[src/rtl/tcam_route_pkg.sv]
// Shared types and default widths for the TCAM route memory.
package tcam_route_pkg;

   localparam int unsigned DEF_ID_WIDTH     = 4;
   localparam int unsigned DEF_DST_WIDTH    = 4;
   localparam int unsigned DEF_WEIGHT_WIDTH = 4;
   localparam int unsigned DEF_WORDS        = 16;

   typedef enum logic [1:0] {
      StIdle,
      StMatch,
      StEmit
   } state_e;

   typedef struct packed {
      logic [DEF_ID_WIDTH-1:0]     key;
      logic [DEF_ID_WIDTH-1:0]     care;
      logic [DEF_DST_WIDTH-1:0]    dst;
      logic [DEF_WEIGHT_WIDTH-1:0] weight;
      logic                        vld;
   } tcam_entry_t;

endpackage

[src/rtl/tcam_prio_enc.sv]
// Lowest-set-bit index plus any-set / exactly-one flags for a WORDS-bit vector.
module tcam_prio_enc #(
   parameter int unsigned WORDS = 16,
   parameter int unsigned AW    = $clog2(WORDS)
) (
   input  logic [WORDS-1:0] vec,
   output logic [AW-1:0]    idx,
   output logic             any,
   output logic             one
);

   always_comb begin
      idx = '0;
      for (int i = int'(WORDS) - 1; i >= 0; i--) begin
         if (vec[i]) idx = AW'(i);
      end
      any = |vec;
      // Clearing the lowest set bit leaves zero only for a single-hot vector.
      one = any && ((vec & (vec - WORDS'(1))) == '0);
   end

endmodule

[src/rtl/tcam_route_mem.sv]
// TCAM routing table: ternary lookup, then one result beat per matching entry.
// Optional hit/miss counters are enabled with ROUTE_STATS_EN.
module tcam_route_mem
   import tcam_route_pkg::*;
#(
   parameter int unsigned ID_WIDTH     = DEF_ID_WIDTH,
   parameter int unsigned DST_WIDTH    = DEF_DST_WIDTH,
   parameter int unsigned WEIGHT_WIDTH = DEF_WEIGHT_WIDTH,
   parameter int unsigned WORDS        = DEF_WORDS,
   parameter int unsigned AW           = $clog2(WORDS)
) (
   input  logic                    clk,
   input  logic                    rst,
   input  logic                    cfg_we,
   input  logic [AW-1:0]           cfg_addr,
   input  logic [ID_WIDTH-1:0]     cfg_key,
   input  logic [ID_WIDTH-1:0]     cfg_care,
   input  logic [DST_WIDTH-1:0]    cfg_dst,
   input  logic [WEIGHT_WIDTH-1:0] cfg_weight,
   input  logic                    cfg_vld,
   input  logic                    flush,
   input  logic                    pkt_valid,
   output logic                    pkt_ready,
   input  logic [ID_WIDTH-1:0]     pkt_id,
   output logic                    out_valid,
   input  logic                    out_ready,
   output logic [DST_WIDTH-1:0]    out_dst,
   output logic [WEIGHT_WIDTH-1:0] out_weight,
   output logic                    out_last,
   output logic                    out_miss
`ifdef ROUTE_STATS_EN
   ,
   output logic [15:0]             stat_pkts,
   output logic [15:0]             stat_miss
`endif
);

   typedef struct packed {
      logic [ID_WIDTH-1:0]     key;
      logic [ID_WIDTH-1:0]     care;
      logic [DST_WIDTH-1:0]    dst;
      logic [WEIGHT_WIDTH-1:0] weight;
      logic                    vld;
   } entry_t;

   entry_t                  mem_q [WORDS];
   state_e                  state_q, state_d;
   logic [ID_WIDTH-1:0]     key_q;
   logic [WORDS-1:0]        match, hit_q, hit_d;
   logic                    load;
   logic [DST_WIDTH-1:0]    beat_dst_q;
   logic [WEIGHT_WIDTH-1:0] beat_wt_q;
   logic                    last_q, miss_q;
   logic [AW-1:0]           nxt_idx;
   logic                    nxt_any, nxt_one;
   logic                    handshake;

   // Flush wins over a coincident write; entry payload is never reset.
   always_ff @(posedge clk) begin
      if (rst) begin
         for (int i = 0; i < int'(WORDS); i++) mem_q[i].vld <= 1'b0;
      end else if (flush) begin
         for (int i = 0; i < int'(WORDS); i++) mem_q[i].vld <= 1'b0;
      end else if (cfg_we) begin
         mem_q[cfg_addr] <= '{key: cfg_key, care: cfg_care, dst: cfg_dst,
                              weight: cfg_weight, vld: cfg_vld};
      end
   end

   always_comb begin
      for (int i = 0; i < int'(WORDS); i++) begin
         match[i] = mem_q[i].vld && (((key_q ^ mem_q[i].key) & mem_q[i].care) == '0);
      end
   end

   assign pkt_ready = (state_q == StIdle) && !rst;
   assign out_valid = (state_q == StEmit) && !rst;
   assign out_last  = out_valid && last_q;
   assign out_miss  = out_valid && miss_q;
   assign out_dst    = out_valid ? beat_dst_q : '0;
   assign out_weight = out_valid ? beat_wt_q  : '0;
   assign handshake = out_valid && out_ready;

   always_comb begin
      state_d = state_q;
      hit_d   = hit_q;
      load    = 1'b0;
      unique case (state_q)
         StIdle: if (pkt_valid) state_d = StMatch;
         StMatch: begin
            hit_d   = match;
            load    = 1'b1;
            state_d = StEmit;
         end
         StEmit: begin
            if (handshake) begin
               hit_d = hit_q & (hit_q - WORDS'(1));
               load  = 1'b1;
               if (last_q) state_d = StIdle;
            end
         end
         default: state_d = StIdle;
      endcase
   end

   // Encoder looks at the next hit vector so each beat is registered ahead of time.
   tcam_prio_enc #(
      .WORDS (WORDS),
      .AW    (AW)
   ) u_prio_enc (
      .vec (hit_d),
      .idx (nxt_idx),
      .any (nxt_any),
      .one (nxt_one)
   );

   always_ff @(posedge clk) begin
      if (state_q == StIdle && pkt_valid) key_q <= pkt_id;
   end

   always_ff @(posedge clk) begin
      if (rst) begin
         state_q    <= StIdle;
         hit_q      <= '0;
         beat_dst_q <= '0;
         beat_wt_q  <= '0;
         last_q     <= 1'b0;
         miss_q     <= 1'b0;
      end else begin
         state_q <= state_d;
         hit_q   <= hit_d;
         if (load) begin
            beat_dst_q <= nxt_any ? mem_q[nxt_idx].dst    : '0;
            beat_wt_q  <= nxt_any ? mem_q[nxt_idx].weight : '0;
            last_q     <= nxt_one || !nxt_any;
            miss_q     <= !nxt_any;
         end
      end
   end

`ifdef ROUTE_STATS_EN
   always_ff @(posedge clk) begin
      if (rst) begin
         stat_pkts <= '0;
         stat_miss <= '0;
      end else begin
         if (pkt_valid && pkt_ready && stat_pkts != 16'hFFFF) stat_pkts <= stat_pkts + 16'd1;
         if (handshake && out_miss && stat_miss != 16'hFFFF) stat_miss <= stat_miss + 16'd1;
      end
   end
`endif

endmodule

[config.mk]
export PLATFORM = ihp-sg13g2
export DESIGN_NAME = tcam_route_mem
export DESIGN_NICKNAME = d
export VERILOG_FILES = /design/src/rtl/tcam_route_pkg.sv /design/src/rtl/tcam_prio_enc.sv /design/src/rtl/tcam_route_mem.sv
export SDC_FILE = /design/constraint.sdc
export NUM_CORES = 1
export LEC_CHECK = 0
export ABC_CLOCK_PERIOD_IN_PS = 2400
export BUFFER_PORTS_ARGS = -buffer_cell sg13g2_buf_4
export CAP_MARGIN = 15
export CORE_ASPECT_RATIO = 0.9
export CORE_UTILIZATION = 50
export DETAILED_ROUTE_END_ITERATION = 10
export GPL_TIMING_DRIVEN = 0
export PLACE_DENSITY_LB_ADDON = 0.15
export SLEW_MARGIN = 20
export SYNTH_ARGS = -nofsm -noshare
export SYNTH_HDL_FRONTEND = slang
export SYNTH_SLANG_ARGS = --single-unit
[constraint.sdc]
create_clock -name clk -period 2.4 [get_ports clk]
set_input_delay 0.36 -clock clk [delete_from_list [all_inputs] [get_ports clk]]
set_output_delay 0.36 -clock clk [all_outputs]
set_load 0.03 [all_outputs]
# After elaboration in Yosys (flattened, before gate mapping)
# Memory sizes are Yosys's and may differ from the RTL's.
# Cells that the tools add are included.
# totals
mem_count,1
wordCells,168
regBits,32
out_inout_bits,12
ram_bits,272
# memory_table
memory,words,width,rd,rd_ports_with_merged_regs,wr,line,source
mem_q,16,17,17,0,16,tcam_route_mem.sv:46,entry_t mem_q [WORDS];
# op_classes
reduce_logical,47
n_mux,56
n_addsub,2
eq_ne,5
bitwise,50
# ops
operator,count
$mux W4,21
$and A4 B4 Y4,16
$logic_not A4 Y1,16
$xor A4 B4 Y4,16
$and A16 B16 Y16,2
$pmux W16 S2,1
$sub A16 B1 Y16 const B,2
$mux W1,26
$logic_and A1 B1 Y1,23
$mux W17,1
$reduce_or A17 Y1,1
$logic_not A16 Y1,1
$mux W16,1
$or A1 B1 Y1,16
$reduce_or A16 Y1,1
$mux W2,4
$ne A2 B2 Y1 const B,3
$pmux W2 S3,1
$reduce_and A3 Y1,1
$eq A2 B1 Y1 const B,1
$eq A2 B2 Y1 const B,1
$logic_not A1 Y1,2
$logic_not A2 Y1,1
$pmux W1 S2,1
$logic_or A1 B1 Y1,1

# Longest topological paths before layout
# Gate-level depths: netlist of the first run.
# An unclocked memory read counts as a cell.
# logic_depth
word_depth,23
depth_mapped,18
ltp_nobuf,11

# Cells and area by module
# A second synthesis of the first run with hierarchy kept.
# hier_totals
cells_unflattened,1081
area_unflattened_um2,26407.2
# by_module_without_submodules
module,seq_area_each_um2,cells_per_inst,instances,area_each_um2
tcam_route_mem,14892.6,1025,1,25844.8
tcam_prio_enc,0.0,56,1,562.4

# Worst setup path after synthesis of the first run
# No wires, ideal clock.
# synth_path
kind,input port to flip-flop
start,input out_ready
end,register beat_dst_q[2]
path_buffers,3
required_time_ps,2281
arrival_ps,2091
setup_slack_ps,190
setup_time_ps,119
stages,14
path_cell_list,nor2b_2 -> and4_1 -> buf_1 -> and3_1 -> a21oi_1 -> nor3_2 -> and3_1 -> a21o_1 -> buf_4 -> buf_4 -> mux2_1 -> mux4_1 -> a21o_1 -> a21o_1
# synth_via
elab_chain_len,21
word_cells_on_any_way,24
cone_classes,21 x mux; 2 x reduce/logical; 1 x memory
# synth_rtl
element,line,source
from (decl),tcam_route_mem.sv:26,"input logic out_ready,"
$logic_and A1 B1 Y1 *,tcam_route_mem.sv:82,assign handshake = out_valid && out_ready;
$mux W16,tcam_route_mem.sv:96,if (handshake) begin
$pmux W16 S2,tcam_route_mem.sv:88,unique case (state_q)
$mux W4 (16 in a row),tcam_prio_enc.sv:15,if (vec[i]) idx = AW'(i);
$mem_v2 Z16 W17,-,
$mux W4,tcam_route_mem.sv:133,beat_dst_q <= nxt_any ? mem_q[nxt_idx].dst : '0;
to (signal assigned),tcam_route_mem.sv:133,
to (decl),tcam_route_mem.sv:51,logic [DST_WIDTH-1:0] beat_dst_q;
# Mark *: on every way between the ends. The rest lies on a longest branch, timed or not.
# A chain may end at the register's enable or synchronous reset.

# Worst setup path after layout of the first run
# layout_path
start,register hit_q[5]
end,register hit_q[15]
# layout_via
elab_chain_len,4
# layout_rtl
element,line,source
from (decl),tcam_route_mem.sv:49,"logic [WORDS-1:0] match, hit_q, hit_d;"
from (signal assigned),tcam_route_mem.sv:131,hit_q <= hit_d;
$sub A16 B1 Y16,tcam_route_mem.sv:97,hit_d = hit_q & (hit_q - WORDS'(1));
$and A16 B16 Y16,tcam_route_mem.sv:97,
$mux W16,tcam_route_mem.sv:96,
$pmux W16 S2,tcam_route_mem.sv:88,
# Every way passes these cells.

==> run_results.csv, run 1 <==
group,metric,value,unit
critical_path,reg2reg_slack,-0.18,ns
timing,worst_slew_pin_slew,0.540,ns
clock_network,clock_latency,0.31,ns
drt,totalWireLength,57.8,mm
critical_path,worstReg2RegStart,"hit_q[5]",
global_routing,grt_start_max_net_pins,9,
cells_and_area,nNetsFinal,1810,
drt,postRouteAntennaNets,0,
critical_path,r2r-end,"hit_q[15]",
placement,hpwl,42.3,mm
cells_and_area,multiInputGateArea,10700,µm²
global_routing,grt_pass1_wl,83.3,mm
logic_synthesis,syn-instance-count,1215,
drt,drt_pre_antenna_iters,5,
die,io_pins,43,
logic_synthesis,synth-seq-area-share,55.7,%
critical_path,end_kind,"flop",
die,rows,57,
power,intPower,0.0112,W
clock_network,cts_buffers,47,
drt,drt-vias-per-instance,5.83,
clock_network,tritoncts,"built",
die,initial_utilization,51.0,%
die,fp.dieW,279,µm
drt,wl_per_cell,32.5,µm
timing,fin_crit,2.58,ns
timing,setup_violations,8,
power,p_leak,1410,nW
clock_network,hold_buffers,0,
cells_and_area,layout_common_cells,"tiehi (304), dfrbpq_1 (301), mux2_1 (290)",
logic_synthesis,synth_cell_types,36,
power,switching_share,16.9,%
logic_synthesis,synth_ff_type,"dfrbpq_1",
min_path,hold_class,"in2reg",
global_routing,grt_pass1_vias,10700,
placement,port_buffers,26,
timing,drv_fanout,0,
drt,dr.first_iter.drc_count,538,
run_status,violations,"negative setup slack",
cells_and_area,fin_util,64.2,%
timing,finalHoldViolCount,0,
global_routing,grt_overflow,0,
cells_and_area,fillers,2479,
timing,fin_skew,0.0104,ns
logic_synthesis,avgSynthCellArea,22.0,µm²
timing,maxSlewHeadroom,78.5,%
logic_synthesis,ys_seq_elements,304,
cells_and_area,drive_gt1_share,10.7,%
die,taps,0,
placement,dpl_worst_slack,-1.53,ns
clock_network,cts_root_buf,"buf_8",
drt,dr_wl_metal4,1.62,mm
min_path,hold_end,"state_q[0]",
die,die_h,254,µm
timing,rsz0062_at_grt,"true",
timing,report.final.slew_viol_count,0,
run_status,outcome,"complete, but fails checks",
clock_network,clock_sink_count,304,
die,coreArea,52400,µm²
timing,period_share,108,%
drt,route.metal3.wl,27.7,mm
critical_path,critPathArrivalTime,2.75,ns
timing,fmax,0.387,GHz
power,p_comb_share,10.7,%
drt,vias,10400,
clock_network,clkSlewWorstSetupHoldPaths,0.03,ns
min_path,hp-start,"pkt_valid",
critical_path,cp-start-kind,"flop",
power,switching_power,0.00228,W
global_routing,grtUsageTotal,10.5,%
critical_path,startpoint,"hit_q[5]",
clock_network,clock_tree.buffer_depth,3,
logic_synthesis,yosys_warnings,1,
critical_path,cp_max_fo,4,
logic_synthesis,syn_area,26800,µm²
global_routing,antenna_found_initial,0,
min_path,worstHoldPathCells,2,
flow_run,maxCapViolCount,0,
die,dieArea,70900,µm²
cells_and_area,regArea,14900,µm²
critical_path,worstRegToRegCells,26,
cells_and_area,diodes,0,
power,power,0.0135,W
critical_path,worstPathRequired,2.57,ns
cells_and_area,syn_to_final_growth,25.9,%
power,ir_drop,0.00508,V
timing,layout_setup_ws,-0.184,ns
timing,setup_tns,-0.247,ns
cells_and_area,mostFrequentLayoutCell,"tiehi",
clock_network,htreeDepth,3,
drt,drc,0,
power,seqPwrFrac,58.4,%
power,powerDensity,400,nW/µm²
power,clkPwrFrac,30.9,%
critical_path,crit_type,"reg2reg",
placement,gp_congestion,0.463,
drt,wirelength_metal2,28.4,mm
## critical path: stages (launching register included)
cell	delay, ns
dfrbpq_2	0.19
nor4_2	0.13
buf_2	0.13
nor2b_2	0.15
buf_1	0.09
nand4_1	0.14
a22oi_1	0.17
buf_1	0.11
buf_1	0.07
buf_1	0.07
buf_1	0.07
buf_1	0.06
buf_1	0.07
buf_1	0.08
buf_1	0.07
buf_1	0.10
buf_1	0.10
buf_1	0.08
buf_1	0.08
buf_1	0.06
buf_1	0.06
buf_1	0.07
buf_1	0.07
buf_1	0.07
buf_1	0.06
buf_1	0.07
nor2_1	0.04
## cells in the mapped netlist (all sizes together), types with 3 or more instances
cell	instances	area (µm²)
dfrbpq	304	14900
mux2	291	5280
buf	107	1050
nand2	86	624
xor2	64	929
o21ai	53	481
nor2	45	330
nand3	32	290
and2	31	281
inv	30	163
a22oi	26	282
a21oi	21	196
mux4	19	724
a21o	17	216
nand4	16	174
nand2b	13	118
a221oi	12	174
nor2b	12	120
nor3	9	88.9
and3	5	63.5
or2	5	45.4
and4	4	58.1
nor4	4	54.4
nand3b	3	38.1
or3	3	38.1
## per-stage QoR
step           std cells  hold slack [ns]  instance area [µm²]
6_report            1779            0.208                33700
5_1_grt             1779            0.174                33700
2_1_floorplan       1518            0.266                29000
3_5_place_dp        1618            0.281                29900
4_1_cts             1722            0.182                32900
3_3_place_gp        1544            0.278                29300
## layer usage
layer	global-route usage, %	vias to the layer above	part of all wire, %
Metal2	23.7	4767	49
Metal4	0	2	2.8
Metal5	0	-	0.050
Metal3	18.6	263	48
Metal1	-	5347	-
## power by group through the flow
| stage | clock [W] | combinational, W | sequential (W) |
|---|---|---|---|
| after floorplan | 0 | 0.000940 | 0.00783 |
| after global placement | 0 | 0.00115 | 0.00788 |
| after detailed placement | 0 | 0.00120 | 0.00790 |
| after CTS | 0.00417 | 0.00135 | 0.00785 |
| after global routing | 0.00436 | 0.00156 | 0.00789 |
| final | 0.00416 | 0.00144 | 0.00786 |
## layout make-up
| class | count | share of cell area (%) |
|---|---|---|
| plain buffers | 104 | 3.71 |
| clock buffers | 49 | 6.02 |
| multi-input cells | 773 | 31.8 |
| flip-flops and latches | 304 | 44.2 |
| repair buffers | 215 | 7.18 |
| inverters | 30 | 0.485 |
| tie cells | 304 | 6.55 |
## state kept, by name, indices dropped and copies added (netlist names)
signal	flops
hit_q	16
last_q	1
beat_dst_q	4
mem_q	272
key_q	4
beat_wt_q	4
state_q	2
miss_q	1
## how the worst max path moves through the flow
stage                                to  slack (ns)  depth (start not counted)
after floorplan           beat_dst_q[2]        0.19                         14
after global placement     beat_wt_q[1]       -0.37                         14
after detailed placement   beat_wt_q[0]       -1.53                         20
after CTS                 beat_dst_q[1]      -0.007                         19
after global routing          hit_q[15]       -0.34                         26
final                         hit_q[15]       -0.18                         26
## what timing repair did
| action | 4_1_cts | 5_1_grt |
|---|---|---|
| resized for setup | 89 | 30 |
| setup endpoints to repair | 95 | 63 |
| pin swaps | 37 | 41 |
| setup buffers | 57 | 63 |
## cells by family after synthesis
| family | count (synthesis) | synth area share (%) |
|---|---|---|
| AO/OA/AOI/OAI | 129 | 5.04 |
| XOR/XNOR | 64 | 3.47 |
| buffers and inverters | 137 | 4.55 |
| flip-flops | 304 | 55.7 |
| multiplexers | 310 | 22.4 |
| other | 1 | 0.0271 |
| AND/OR/NAND/NOR | 270 | 8.80 |
No activity file was read; power rests on OpenSTA's default activity.
==> run 2, diff against run 1 <==
--- a/config.mk
+++ b/config.mk
@@ -8,7 +8,7 @@
 export ABC_CLOCK_PERIOD_IN_PS = 2400
 export BUFFER_PORTS_ARGS = -buffer_cell sg13g2_buf_4
 export CAP_MARGIN = 15
-export CORE_ASPECT_RATIO = 0.9
+export CORE_ASPECT_RATIO = 0.8
 export CORE_UTILIZATION = 50
 export DETAILED_ROUTE_END_ITERATION = 10
 export GPL_TIMING_DRIVEN = 0
==> run_results.csv, run 2 (synthesis results as in run 1) <==
group,metric,value,unit
timing,maxSlewHeadroom,83.1,%
die,coreArea,52700,µm²
power,intPower,0.0112,W
cells_and_area,syn_to_final_growth,25.2,%
timing,drv_fanout,0,
die,io_pins,43,
cells_and_area,fillers,2483,
critical_path,crit_type,"reg2reg",
drt,vias,10200,
drt,drt_pre_antenna_iters,4,
critical_path,reg2reg_slack,0.001,ns
run_status,outcome,"finished, final reports clean",
power,seqPwrFrac,58.5,%
critical_path,worstPathRequired,2.58,ns
die,dieArea,71000,µm²
timing,fin_crit,2.40,ns
clock_network,cts_root_buf,"buf_8",
drt,drc,0,
timing,holdWs,0.201,ns
power,p_leak,1440,nW
die,initial_utilization,50.8,%
drt,totalWireLength,56.1,mm
global_routing,grt_pass1_wl,82.9,mm
timing,setup_violations,0,
power,switching_power,0.00229,W
critical_path,slowest_stage,"a221oi_1",
min_path,worstHoldPathCells,2,
timing,layout_setup_ws,0.00107,ns
die,fp.dieW,294,µm
cells_and_area,fin_util,63.6,%
timing,setup_tns,0,ns
global_routing,grt_start_max_net_pins,9,
critical_path,worstPathCellList,"buf_8 > buf_8 > buf_16 > xor2_1 > a22oi_1 > nand3_1 > nand3_1 > nand3b_1 > a22oi_1 > a221oi_1 > buf_2 > nor2b_2 > buf_8 > buf_16 > buf_16 > mux4_1 > mux2_1 > a21o_1",
drt,postRouteAntennaNets,0,
min_path,hold_class,"in2reg",
cells_and_area,regMostFlops,"mem_q",
critical_path,r2r-end,"beat_dst_q[3]",
timing,worst_slew_pin_slew,0.425,ns
power,powerDensity,402,nW/µm²
critical_path,slowest_delay,0.25,ns
global_routing,grt_pass1_vias,11000,
global_routing,grtUsageTotal,10.3,%
global_routing,antenna_found_initial,0,
die,taps,0,
timing,report.final.slew_viol_count,0,
cells_and_area,drive_gt1_share,11.3,%
critical_path,worstReg2RegStart,"key_q[3]",
clock_network,clock_latency,0.31,ns
timing,fin_skew,0.0135,ns
power,ir_drop,0.00955,V
clock_network,cts_buffers,47,
critical_path,cp-start-kind,"flop",
global_routing,grt_overflow,0,
flow_run,maxCapViolCount,0,
critical_path,worstRegToRegCells,18,
power,clkPwrFrac,31.0,%
drt,drt-vias-per-instance,5.81,
placement,hpwl,42.1,mm
min_path,hold_end,"state_q[0]",
timing,finalHoldViolCount,0,
critical_path,critPathArrivalTime,2.58,ns
cells_and_area,largest_reg_flops,272,
critical_path,end_kind,"flop",
timing,rsz0062_at_grt,"true",
placement,dpl_worst_slack,-1.65,ns
power,p_comb_share,10.5,%
cells_and_area,reg_top3,"mem_q (272), hit_q (16)",
drt,dr.first_iter.drc_count,498,
cells_and_area,mostFrequentLayoutCell,"tiehi",
cells_and_area,nNetsFinal,1790,
power,switching_share,17.0,%
cells_and_area,diodes,0,
clock_network,clock_tree.buffer_depth,3,
die,die_h,242,µm
clock_network,tritoncts,"built",
clock_network,clock_sink_count,304,
critical_path,cp_max_fo,8,
placement,gp_congestion,0.486,
timing,fmax,0.417,GHz
die,rows,54,
timing,period_share,100,%
cells_and_area,layout_common_cells,"tiehi (304), dfrbpq_1 (295), mux2_1 (289)",
clock_network,clkSlewWorstSetupHoldPaths,0.03,ns
placement,port_buffers,26,
min_path,hp-start,"pkt_valid",
clock_network,htreeDepth,3,
drt,wl_per_cell,31.9,µm
## run 2: final cells by class
type	count	area [µm²]	share of cell area [%]
flip-flops and latches	304	14900	44.5
multi-input cells	773	10700	32.0
repair buffers	201	2390	7.12
tie cells	304	2210	6.59
clock buffers	49	2030	6.05
plain buffers	98	1080	3.23
inverters	30	163	0.487
## run 2: what timing repair did
action / 4_1_cts / 5_1_grt
gates cloned: 0 / 0
endpoints found under the hold margin: 0 / 0
gates resized for setup: 96 / 38
pin swaps: 42 / 40
setup buffers: 61 / 42
endpoints found under the setup margin: 73 / 136
hold buffers: 0 / 0
## run 2: metal layers
metal,track usage (%),up-vias,wire length (µm)
Metal5,0,-,43
Metal3,18.8,216,27600
Metal1,-,5316,-
Metal2,22.5,4679,27200
Metal4,0.175,4,1220
## run 2: critical path: cells and delay by family, from the launching register on
family | cells | cell delay, ns
compound gates | 4 | 0.55
xor+xnor | 1 | 0.10
buf+inv | 7 | 0.65
flops | 1 | 0.19
mux | 2 | 0.35
simple gates | 4 | 0.44
## run 2: power groups by stage
stage / registers (W) / logic [W] / clock network [W]
3_3_place_gp: 0.00789 / 0.00115 / 0
3_5_place_dp: 0.00791 / 0.00121 / 0
2_1_floorplan: 0.00783 / 0.000940 / 0
6_report: 0.00787 / 0.00141 / 0.00418
5_1_grt: 0.00791 / 0.00153 / 0.00436
4_1_cts: 0.00786 / 0.00135 / 0.00418
## run 2: how the worst max path moves through the flow
| stage | slack [ns] | cells past startpoint | from | end |
|---|---|---|---|---|
| 4_1_cts | 0.0006 | 17 | state_q[1] | beat_wt_q[1] |
| 5_1_grt | -0.1 | 15 | hit_q[5] | beat_wt_q[1] |
| 3_5_place_dp | -1.65 | 21 | state_q[0] | beat_dst_q[2] |
| 2_1_floorplan | 0.19 | 14 | out_ready | beat_dst_q[2] |
| 3_3_place_gp | -0.42 | 13 | key_q[2] | beat_wt_q[1] |
| 6_report | 0.001 | 18 | key_q[3] | beat_dst_q[3] |
## run 2: through the flow
step	instances	power [W]	area, µm²
4_1_cts	1724	0.0134	33000
2_1_floorplan	1518	0.00877	29000
3_3_place_gp	1544	0.00904	29300
6_report	1759	0.0135	33500
5_1_grt	1759	0.0138	33500
3_5_place_dp	1618	0.00912	29900
